<file path="config.mk">
export PLATFORM = ihp-sg13g2
export DESIGN_NAME = iter_shifter8
export DESIGN_NICKNAME = d
export VERILOG_FILES = /design/src/rtl/iter_shifter8.sv
export SDC_FILE = /design/constraint.sdc
export NUM_CORES = 1
export LEC_CHECK = 0
export ABC_AREA = 1
export BUFFER_PORTS_ARGS = -buffer_cell sg13g2_buf_4
export CORE_MARGIN = 20
export CORE_UTILIZATION = 45
export CTS_BUF_LIST = sg13g2_buf_4 sg13g2_buf_8 sg13g2_buf_16
export DETAILED_ROUTE_END_ITERATION = 16
export GPL_TIMING_DRIVEN = 0
export PLACE_DENSITY_LB_ADDON = 0.15
export SKIP_CTS_REPAIR_TIMING = 1
export SYNTH_ARGS = -nofsm -noshare
export SYNTH_HDL_FRONTEND = slang
export SYNTH_SLANG_ARGS = --single-unit
</file>
<file path="constraint.sdc">
create_clock -name clk -period 1.3 [get_ports clk]
set_clock_uncertainty 0.05 [all_clocks]
set_input_delay 0.26 -clock clk [delete_from_list [all_inputs] [get_ports clk]]
set_output_delay 0.26 -clock clk [all_outputs]
set_load 0.02 [all_outputs]
</file>
<file path="src/rtl/iter_shifter8.sv">
// iter_shifter8: multi-cycle 8-bit shift engine.
// It applies a 0-7 position shift (LSL, LSR, ASR, ROL) at up to 3 positions
// per clock. When the shift is finished, it presents the registered result
// with a one-cycle done pulse.
//
// Ports:
//   clk      rising-edge clock
//   reset_n  synchronous active-low reset
//   start    request strobe; accepted only in IDLE or DONE
//   op       00 LSL, 01 LSR, 10 ASR, 11 ROL
//   amt      total shift amount, 0-7
//   d_in     operand
//   busy     high while the engine is shifting
//   done     one-cycle pulse; d_out holds the result
//   d_out    result register (also holds intermediate values while busy)
module iter_shifter8 (
    input  logic       clk,
    input  logic       reset_n,
    input  logic       start,
    input  logic [1:0] op,
    input  logic [2:0] amt,
    input  logic [7:0] d_in,
    output logic       busy,
    output logic       done,
    output logic [7:0] d_out
);

    localparam int unsigned WIDTH    = 8;
    localparam int unsigned MAX_STEP = 3;

    localparam logic [1:0] IDLE  = 2'd0;
    localparam logic [1:0] SHIFT = 2'd1;
    localparam logic [1:0] DONE  = 2'd2;

    localparam logic [1:0] OP_LSL = 2'b00;
    localparam logic [1:0] OP_LSR = 2'b01;
    localparam logic [1:0] OP_ASR = 2'b10;
    localparam logic [1:0] OP_ROL = 2'b11;

    logic [1:0]       state, state_nxt;
    logic [1:0]       op_r, op_nxt;
    logic [2:0]       remaining, remaining_nxt;
    logic [WIDTH-1:0] d_out_nxt;
    logic [1:0]       step;
    logic [WIDTH-1:0] stage_out;
    logic [2*WIDTH-1:0] rol_tmp;

    // Single combinational stage: shift d_out by 0-3 positions under op_r.
    always_comb begin
        rol_tmp   = {d_out, d_out} << step;
        stage_out = d_out;
        case (op_r)
            OP_LSL:  stage_out = d_out << step;
            OP_LSR:  stage_out = d_out >> step;
            OP_ASR:  stage_out = WIDTH'($signed(d_out) >>> step);
            OP_ROL:  stage_out = rol_tmp[2*WIDTH-1:WIDTH];
            default: stage_out = d_out;
        endcase
    end

    // Per-cycle step is min(remaining, MAX_STEP).
    always_comb begin
        if (remaining > 3'(MAX_STEP)) begin
            step = 2'(MAX_STEP);
        end else begin
            step = remaining[1:0];
        end
    end

    // Next-state and datapath update.
    always_comb begin
        state_nxt     = state;
        op_nxt        = op_r;
        remaining_nxt = remaining;
        d_out_nxt     = d_out;
        case (state)
            IDLE, DONE: begin
                if (start) begin
                    d_out_nxt     = d_in;
                    op_nxt        = op;
                    remaining_nxt = amt;
                    state_nxt     = (amt == 3'd0) ? DONE : SHIFT;
                end else begin
                    state_nxt = IDLE;
                end
            end
            SHIFT: begin
                d_out_nxt     = stage_out;
                remaining_nxt = remaining - 3'(step);
                if (remaining - 3'(step) == 3'd0) begin
                    state_nxt = DONE;
                end
            end
            default: state_nxt = IDLE;
        endcase
    end

    // State and datapath registers; busy/done are registered decodes of the next state.
    always_ff @(posedge clk) begin
        if (!reset_n) begin
            state     <= IDLE;
            op_r      <= 2'b00;
            remaining <= 3'd0;
            d_out     <= 8'h00;
            busy      <= 1'b0;
            done      <= 1'b0;
        end else begin
            state     <= state_nxt;
            op_r      <= op_nxt;
            remaining <= remaining_nxt;
            d_out     <= d_out_nxt;
            busy      <= (state_nxt == SHIFT);
            done      <= (state_nxt == DONE);
        end
    end

endmodule

</file>
After elaboration in Yosys (flattened, before gate mapping)

Index checks and enable logic that the tools add are counted.
W data, S select, Z words.

Output and inout bits: 10
Flip-flop bits (word level): 17
Memories kept: 0
ROM bits: 0
Word-level logic and storage cells: 38
Latch bits: 0
RAM bits: 0
Bits of input ports: 16

Add/subtract/negate cells: 1
Reduce and logical (&&, ||, !) cells: 8
Bitwise gates (word level): 0
Shift-type cells: 4
$lt $le $gt $ge: 1
Divide/modulo/power cells: 0
Multipliers: 0
Equal/unequal tests: 8
Mux-type cells: 10

Operators with widths:

| cell                 | count |
|---|---|
| $pmux W8 S4          | 1 |
| $pmux W8 S2          | 1 |
| $shl A16 B2 Y16      | 1 |
| $eq A2 B2 Y1 const B | 4 |
| $mux W2              | 4 |
| $mux W8              | 1 |
| $shl A8 B2 Y8        | 1 |
| $shr A8 B2 Y8        | 1 |
| $sshr A8 B2 Y8       | 1 |
| $eq A2 B1 Y1 const B | 3 |
| $logic_not A3 Y1     | 2 |
| $pmux W3 S2          | 1 |
| $logic_not A2 Y1     | 2 |
| $pmux W2 S2          | 1 |
| $reduce_and A2 Y1    | 2 |
| $gt A3 B2 Y1 const B | 1 |
| $mux W3              | 1 |
| $sub A3 B2 Y3        | 1 |
| $ne A2 B2 Y1 const B | 1 |
| $reduce_bool A2 Y1   | 1 |
| $reduce_or A2 Y1     | 1 |

Logic depth before layout (Yosys ltp)

Gate-level depths: netlist (run 1).

Depth after elaboration: 7
Gate-level depth with buffers: 9
Mapped depth without buffers: 9

Worst setup path after synthesis (run 1)

No wires, ideal clock.

Path kind: register -> register
Start: register op_r[1]
End: register d_out[1]
Data required time: 1.126 ns
Stages on the path, launching flop included: 8
Library setup time: 0.124 ns
Data arrival time: 0.855 ns
Path slack: 0.271 ns
Cells stage by stage: dfrbpq_1 xnor2_1 inv_4 nand2_1 nand2_2 a21oi_2 nand2_1 a21oi_2

Cells in the longest elaborated chain, start to end: 3
Elaborated cells on any way between the ends: 6
Classes of those cells: eq/ne: 3; mux: 2; reduce/logical: 1

Ends and longest elaborated chain:

| element                              | RTL line | source |
|---|---|---|
| from (decl)                          | 41       | `logic [1:0] op_r, op_nxt;` |
| from (signal assigned)               | 109      | `op_r <= op_nxt;` |
| $eq A2 B2 Y1 (tied with other cells) | 52       | `case (op_r)` |
| $pmux W8 S4 (*)                      | 52       |  |
| $pmux W8 S2 (*)                      | 76       | `case (state)` |
| to (signal assigned)                 | 111      | `d_out <= d_out_nxt;` |
| to (decl)                            | 25       | `output logic [7:0] d_out` |

Mark *: on every way between the ends. The rest lies on a longest branch, timed or not.
A chain may end at the register's enable or synchronous reset.

Worst setup path in the final report (run 1)

Start: register remaining[2]
End: register d_out[6]

Cells in the longest elaborated chain, start to end: 5
Elaborated cells on any way between the ends: 8
Classes of those cells: order compare: 1; shift: 4; mux: 3

Ends and longest elaborated chain:

| element                                 | RTL line | source |
|---|---|---|
| from (decl)                             | 42       | `logic [2:0] remaining, remaining_nxt;` |
| from (signal assigned)                  | 110      | `remaining <= remaining_nxt;` |
| $gt A3 B2 Y1 (*)                        | 63       | `if (remaining > 3'(MAX_STEP)) begin` |
| $mux W2 (*)                             | 63       |  |
| $shl A16 B2 Y16 (tied with other cells) | 50       | `rol_tmp = {d_out, d_out} << step;` |
| $pmux W8 S4 (*)                         | 52       |  |
| $pmux W8 S2 (*)                         | 76       |  |

Marks and branches as above.

==> results of run 1 <==
-- area by class of cell --
| type | instances | area [um2] | share of cell area [%] |
|---|---|---|---|
| Buffer | 4 | 36.3 | 1.35 |
| Clock buffer | 5 | 72.6 | 2.69 |
| Multi-Input combinational cell | 141 | 1230 | 45.8 |
| Inverter | 15 | 90.7 | 3.36 |
| Clock inverter | 1 | 5.44 | 0.202 |
| Tie cell | 15 | 109 | 4.04 |
| Timing Repair Buffer | 32 | 414 | 15.3 |
| Sequential cell | 15 | 735 | 27.3 |
-- cells by family (layout without fill, tap and decap cells) --
kind of cell,Yosys count,count (layout),share of synthesized area (%)
simple gates,94,94,36.5
compound gates,45,45,20.7
buf+inv,19,57,6.06
flops,15,15,35.1
xor+xnor,2,2,1.39
other cells,1,15,0.346
-- layer usage --
layer | GRT usage, % | up-vias
Metal4 | 0.485 | 0
Metal2 | 16.1 | 575
Metal3 | 9.21 | 50
Metal5 | 0 | -
Metal1 | - | 692
-- worst register-to-register path: stages (launching register included) --
cell      delay (ps)
dfrbpq_1         230
nor2_2           190
inv_2             70
buf_1            140
nand2_1          100
nand3_1          110
nand2_1           60
nand2_1           50
a21oi_1           70
-- state kept, by name, summed over array words and instances (netlist names) --
name and count:
remaining 3, op_r 2, d_out 8, state 1
done 1
-- synth_stat cells --
master / count / area, um2
nor2_1: 10 / 72.6
nand2_1: 51 / 370
nor3_1: 4 / 36.3
nor2b_1: 4 / 36.3
dfrbpq_1: 15 / 735
nand2b_1: 1 / 9.07
nor3_2: 1 / 16.3
nand3_1: 16 / 145
o21ai_1: 21 / 191
a221oi_1: 2 / 29.0
inv_4: 1 / 10.9
buf_4: 1 / 14.5
a21oi_2: 2 / 29.0
or3_1: 1 / 12.7
inv_2: 2 / 14.5
tiehi: 1 / 7.26
a21oi_1: 18 / 163
buf_1: 3 / 21.8
nand4_1: 1 / 10.9
nand2_2: 2 / 21.8
xnor2_1: 2 / 29.0
inv_1: 12 / 65.3
a22oi_1: 2 / 21.7
nor2_2: 3 / 32.7
-- power groups by stage --
stage               Sequential (mW)  Clock, mW  Combinational [mW]
floorplan                     0.722          0               0.206
detailed placement            0.714          0               0.345
finish                        0.708      0.270               0.356
global route                  0.713      0.297               0.394
global placement              0.713          0               0.325
CTS                           0.707      0.276               0.348
-- how the worst max path moves through the flow --
| stage | cells after the start | endpoint | slack (ps) |
|---|---|---|---|
| final | 8 | d_out[6] | 100 |
| after global routing | 7 | d_out[0] | 4 |
| after CTS | 6 | remaining[2] | 30 |
| after detailed placement | 6 | remaining[2] | 50 |
| after global placement | 6 | d_out[0] | 100 |
| after floorplan | 7 | d_out[1] | 270 |
-- cell usage in the layout (no fill, tap or decap), drive strengths merged --
cell type,Yosys,layout
nand4,1,1
a22oi,2,2
nand2b,1,1
dfrbpq,15,15
xnor2,2,2
or3,1,1
tiehi,1,15
nand3,16,16
nand2,53,53
nor3,5,5
nor2,13,13
a221oi,2,2
a21oi,20,20
buf,4,41
o21ai,21,21
nor2b,4,4
inv,15,16
==> impl_metrics.csv, run 1 <==
group,metric,value,unit
status,status,"finished, final reports clean",
worst_setup_path,path_buf_inv,2,
cts,clk_latency,190,ps
cts,cts.htree.levels,2,
place,post_dp_cell_area,0.00260,mm2
sta,hold_viol,0,
power,pwr-share-comb,26.7,%
die,dieArea,0.0117,mm2
sta,drv_fanout,0,
place,place_congestion,0.487,
place,dpl.cell_count,222,
place,dp_slack,53.6,ps
die,num_io_pins,26,
sta,layout_setup_ws,95.5,ps
place,hpwl,3990,um
power,power.share.switching,27.9,%
worst_setup_path,critPathSlowestCell,"dfrbpq_1",
synthesis,syn-cell-area,0.00210,mm2
power,p_seq_share,53.1,%
drt,metal4_length,343,um
worst_setup_path,r2r-end,"d_out[6]",
die,dieHeight,108,um
sta,max_freq,830,MHz
sta,drv_slew,0,
worst_setup_path,arrival,1210,ps
sta,whs,189,ps
synthesis,synth_cell_types,24,
worst_setup_path,cp_max_fo,8,
worst_setup_path,slowest_delay,230,ps
worst_setup_path,cp-startpoint,"remaining[2]",
drt,top_layer_used,"Metal4",
final_layout,fin_area,0.00270,mm2
drt,drt-pass1-iter-count,4,
worst_setup_path,r2r-start,"remaining[2]",
global_routing,grt_pass1_wl,8140,um
power,internal_power,961,uW
power,power.switching,371,uW
final_layout,fin_cells,228,
drt,metal3_length,2110,um
drt,viasPerCell,5.78,
final_layout,drive_gt1_share,20.6,%
hold_path,min_from,"reset_n",
final_layout,utilization,62.0,%
sta,tns,0,ps
die,tap_cells,0,
final_layout,antenna_cells,0,
cts,cts_tree,"built",
hold_path,hold_class,"in2reg",
worst_setup_path,r2r_slack,100,ps
sta,fin_crit,1200,ps
synthesis,syn_inst,176,
cts,path_clk_slew,40,ps
sta,relSlewSlack,92.3,%
sta,period_share,92.7,%
hold_path,hold_end,"d_out[3]",
drt,wl,5000,um
worst_setup_path,cp_top_family,"simple AND/OR/NAND/NOR gates",
worst_setup_path,path_class,"reg2reg",
global_routing,antenna_found_initial,0,
drt,vias,1317,
synthesis,syn_avg_cell_area,11.9,um2
cts,cts_sinks,15,
power,powerDensity,494,mW/mm2
die,row_count,17,
synthesis,synth_warnings,1,
sta,setup_viol,0,
cts,cts_buffers,5,
power,power,1.33,mW
final_layout,final_nets,245,
place,portBuffers,24,
drt,detail-route-antenna-nets,0,
drt,drc,0,
power,p_clk_share,20.2,%
power,ir_drop,4.70,mV
global_routing,first_global_vias,1328,
cts,ctsLongestPathBuffers,2,
drt,drt-wirelength-per-cell,21.9,um
cts,cts-root-buf,"buf_4",
worst_setup_path,cp.required,1300,ps
drt,drt_iter0_markers,124,
worst_setup_path,start_kind,"flip-flop",
run,drv_cap,0,
global_routing,overflow,0,
drt,drt-metal2-wl,2550,um
die,start_util,48.2,%
worst_setup_path,r2r_cells,8,
worst_setup_path,endpoint_kind,"flip-flop",
synthesis,ys_ff_latch,15,
die,fp.dieW,108,um
sta,rsz0062_at_grt,"no",
worst_setup_path,worstPathCellList,"nor2_2 > inv_2 > buf_1 > nand2_1 > nand3_1 > nand2_1 > nand2_1 > a21oi_1",
power,power.leakage,115,nW
synthesis,yosysSeqAreaShare,35.1,%
worst_setup_path,cpMostUsedCell,"nand2_1",
final_layout,final.fill_count,261,
hold_path,hold_path_depth,3,
die,fp.coreArea,0.00435,mm2
sta,worst_pin_slew,192,ps
final_layout,areaGrowthSynthToFinish,28.7,%
global_routing,grt_max_degree,9,
global_routing,grtUsageTotal,6.21,%
(Power assumes the default switching activity.)
==> run 2: changes to the inputs <==
--- a/config.mk
+++ b/config.mk
@@ -10,6 +10,7 @@
 export CORE_MARGIN = 20
 export CORE_UTILIZATION = 45
 export CTS_BUF_LIST = sg13g2_buf_4 sg13g2_buf_8 sg13g2_buf_16
+export CTS_CLUSTER_DIAMETER = 150
 export DETAILED_ROUTE_END_ITERATION = 16
 export GPL_TIMING_DRIVEN = 0
 export PLACE_DENSITY_LB_ADDON = 0.15
==> constraint.sdc (replaced) <==
create_clock -name clk -period 1.35 [get_ports clk]
set_clock_uncertainty 0.05 [all_clocks]
set_input_delay 0.27 -clock clk [delete_from_list [all_inputs] [get_ports clk]]
set_output_delay 0.27 -clock clk [all_outputs]
set_load 0.02 [all_outputs]
==> run 2 against run 1 <==
  * Register-to-register slack better by 50 ps
  * Power is 3.9% lower
  * Via count is 0.46% higher
  * Final area is 0.20% lower
  * Cell count stayed put
  * Clock power is 4% lower
  * Sequential cell count stayed put
  * Sequential power is 3.8% lower
==> impl_metrics.csv, run 2 (synthesis results as in run 1) <==
group,metric,value,unit
drt,drt-pass1-iter-count,4,
die,dieArea,0.0117,mm2
hold_path,hold_path_depth,3,
cts,clk_latency,190,ps
die,row_count,17,
drt,wl,5000,um
status,status,"finished, final reports clean",
place,post_dp_cell_area,0.00260,mm2
power,ir_drop,4.48,mV
final_layout,layout_commonest_cell,"nand2_1",
cts,cts_tree,"built",
global_routing,first_global_vias,1328,
worst_setup_path,arrival,1220,ps
global_routing,grtUsageTotal,6.21,%
worst_setup_path,worstPathCellList,"inv_1 > nor2_1 > inv_1 > buf_1 > buf_1 > a21oi_1 > nand2_1 > a21oi_1",
sta,worst_pin_slew,185,ps
sta,drv_slew,0,
place,place_congestion,0.487,
final_layout,areaGrowthSynthToFinish,28.4,%
die,fp.dieW,108,um
worst_setup_path,start_kind,"flip-flop",
global_routing,grt_pass1_wl,8140,um
worst_setup_path,endpoint_kind,"flip-flop",
die,num_io_pins,26,
global_routing,overflow,0,
run,drv_cap,0,
final_layout,top_register,"d_out",
final_layout,drive_gt1_share,19.7,%
power,power,1.28,mW
sta,setup_viol,0,
final_layout,utilization,61.9,%
drt,drt_iter0_markers,128,
place,dp_slack,104,ps
sta,fin_crit,1210,ps
global_routing,grt_max_degree,9,
final_layout,final_nets,245,
worst_setup_path,path_class,"reg2reg",
global_routing,antenna_found_initial,0,
cts,ctsLongestPathBuffers,2,
cts,cts_buffers,5,
worst_setup_path,cp.required,1360,ps
sta,drv_fanout,0,
sta,hold_viol,0,
cts,cts_sinks,15,
drt,vias,1323,
sta,tns,0,ps
final_layout,largest_reg_flops,8,
drt,drt-wirelength-per-cell,21.9,um
cts,path_clk_slew,40,ps
drt,viasPerCell,5.80,
place,hpwl,3990,um
power,power.leakage,115,nW
die,tap_cells,0,
worst_setup_path,cp_max_fo,8,
die,dieHeight,108,um
final_layout,top_regs,"d_out x8, remaining x3, op_r x2",
sta,relSlewSlack,92.6,%
worst_setup_path,r2r_cells,8,
hold_path,hold_class,"in2reg",
power,powerDensity,476,mW/mm2
sta,period_share,89.5,%
cts,cts-root-buf,"buf_4",
worst_setup_path,critPathSlowestCell,"dfrbpq_1",
sta,layout_setup_ws,142,ps
sta,whs,203,ps
drt,detail-route-antenna-nets,0,
final_layout,antenna_cells,0,
place,portBuffers,24,
place,dpl.cell_count,222,
drt,drc,0,
die,start_util,48.2,%
cts,cts.htree.levels,2,
die,fp.coreArea,0.00435,mm2
worst_setup_path,slowest_delay,190,ps
final_layout,fin_cells,228,
final_layout,fin_area,0.00269,mm2
sta,rsz0062_at_grt,"no",
final_layout,final_cell_mix,"50 x nand2_1, 30 x buf_4, 21 x o21ai_1",
sta,max_freq,828,MHz
run 2: cell count changes in the layout (fill, tap and decap cells not counted):
cell / delta
buf_2: -1
nor2_2: -1
buf_1: +1
nor2_1: +1
run 2: area by class of cell:
| type | instances | area, um2 |
|---|---|---|
| fill | 262 | 1660 |
| buffer | 4 | 36.3 |
| clock buffer | 5 | 72.6 |
| timing repair buffer | 32 | 412 |
| tie | 15 | 109 |
| multi-input combinational | 141 | 1230 |
| clock inverter | 1 | 5.44 |
| sequential | 15 | 735 |
| inverter | 15 | 90.7 |
run 2: worst paths after layout:
| path | from | end | slack (ps) |
|---|---|---|---|
| setup reg to reg | state[0] | d_out[7] | 140 |
| hold reg to reg | d_out[3] | d_out[3] | 310 |
| hold / removal | reset_n | d_out[3] | 200 |
| setup / recovery | state[0] | d_out[7] | 140 |
run 2: layer usage:
| layer | share of wire [%] | vias up | GRT usage, % | routed length [um] |
|---|---|---|---|---|
| Metal3 | 41 | 57 | 9.21 | 2070 |
| Metal5 | 0.30 | - | 0 | 15 |
| Metal2 | 51 | 572 | 16.1 | 2540 |
| Metal4 | 7.4 | 2 | 0.485 | 372 |
| Metal1 | - | 692 | - | - |
run 2: critical path, delay by kind of cell, from the launching register on:
kind / cells / cell delay, ps
compound gates: 2 / 170
buf+inv: 4 / 440
flops: 1 / 190
simple gates: 2 / 220
run 2: where the power goes:
| group | internal, mW | switching [mW] | total (mW) |
|---|---|---|---|
| combinational | 0.135 | 0.206 | 0.341 |
| sequential | 0.651 | 0.0303 | 0.681 |
| clock | 0.138 | 0.120 | 0.258 |
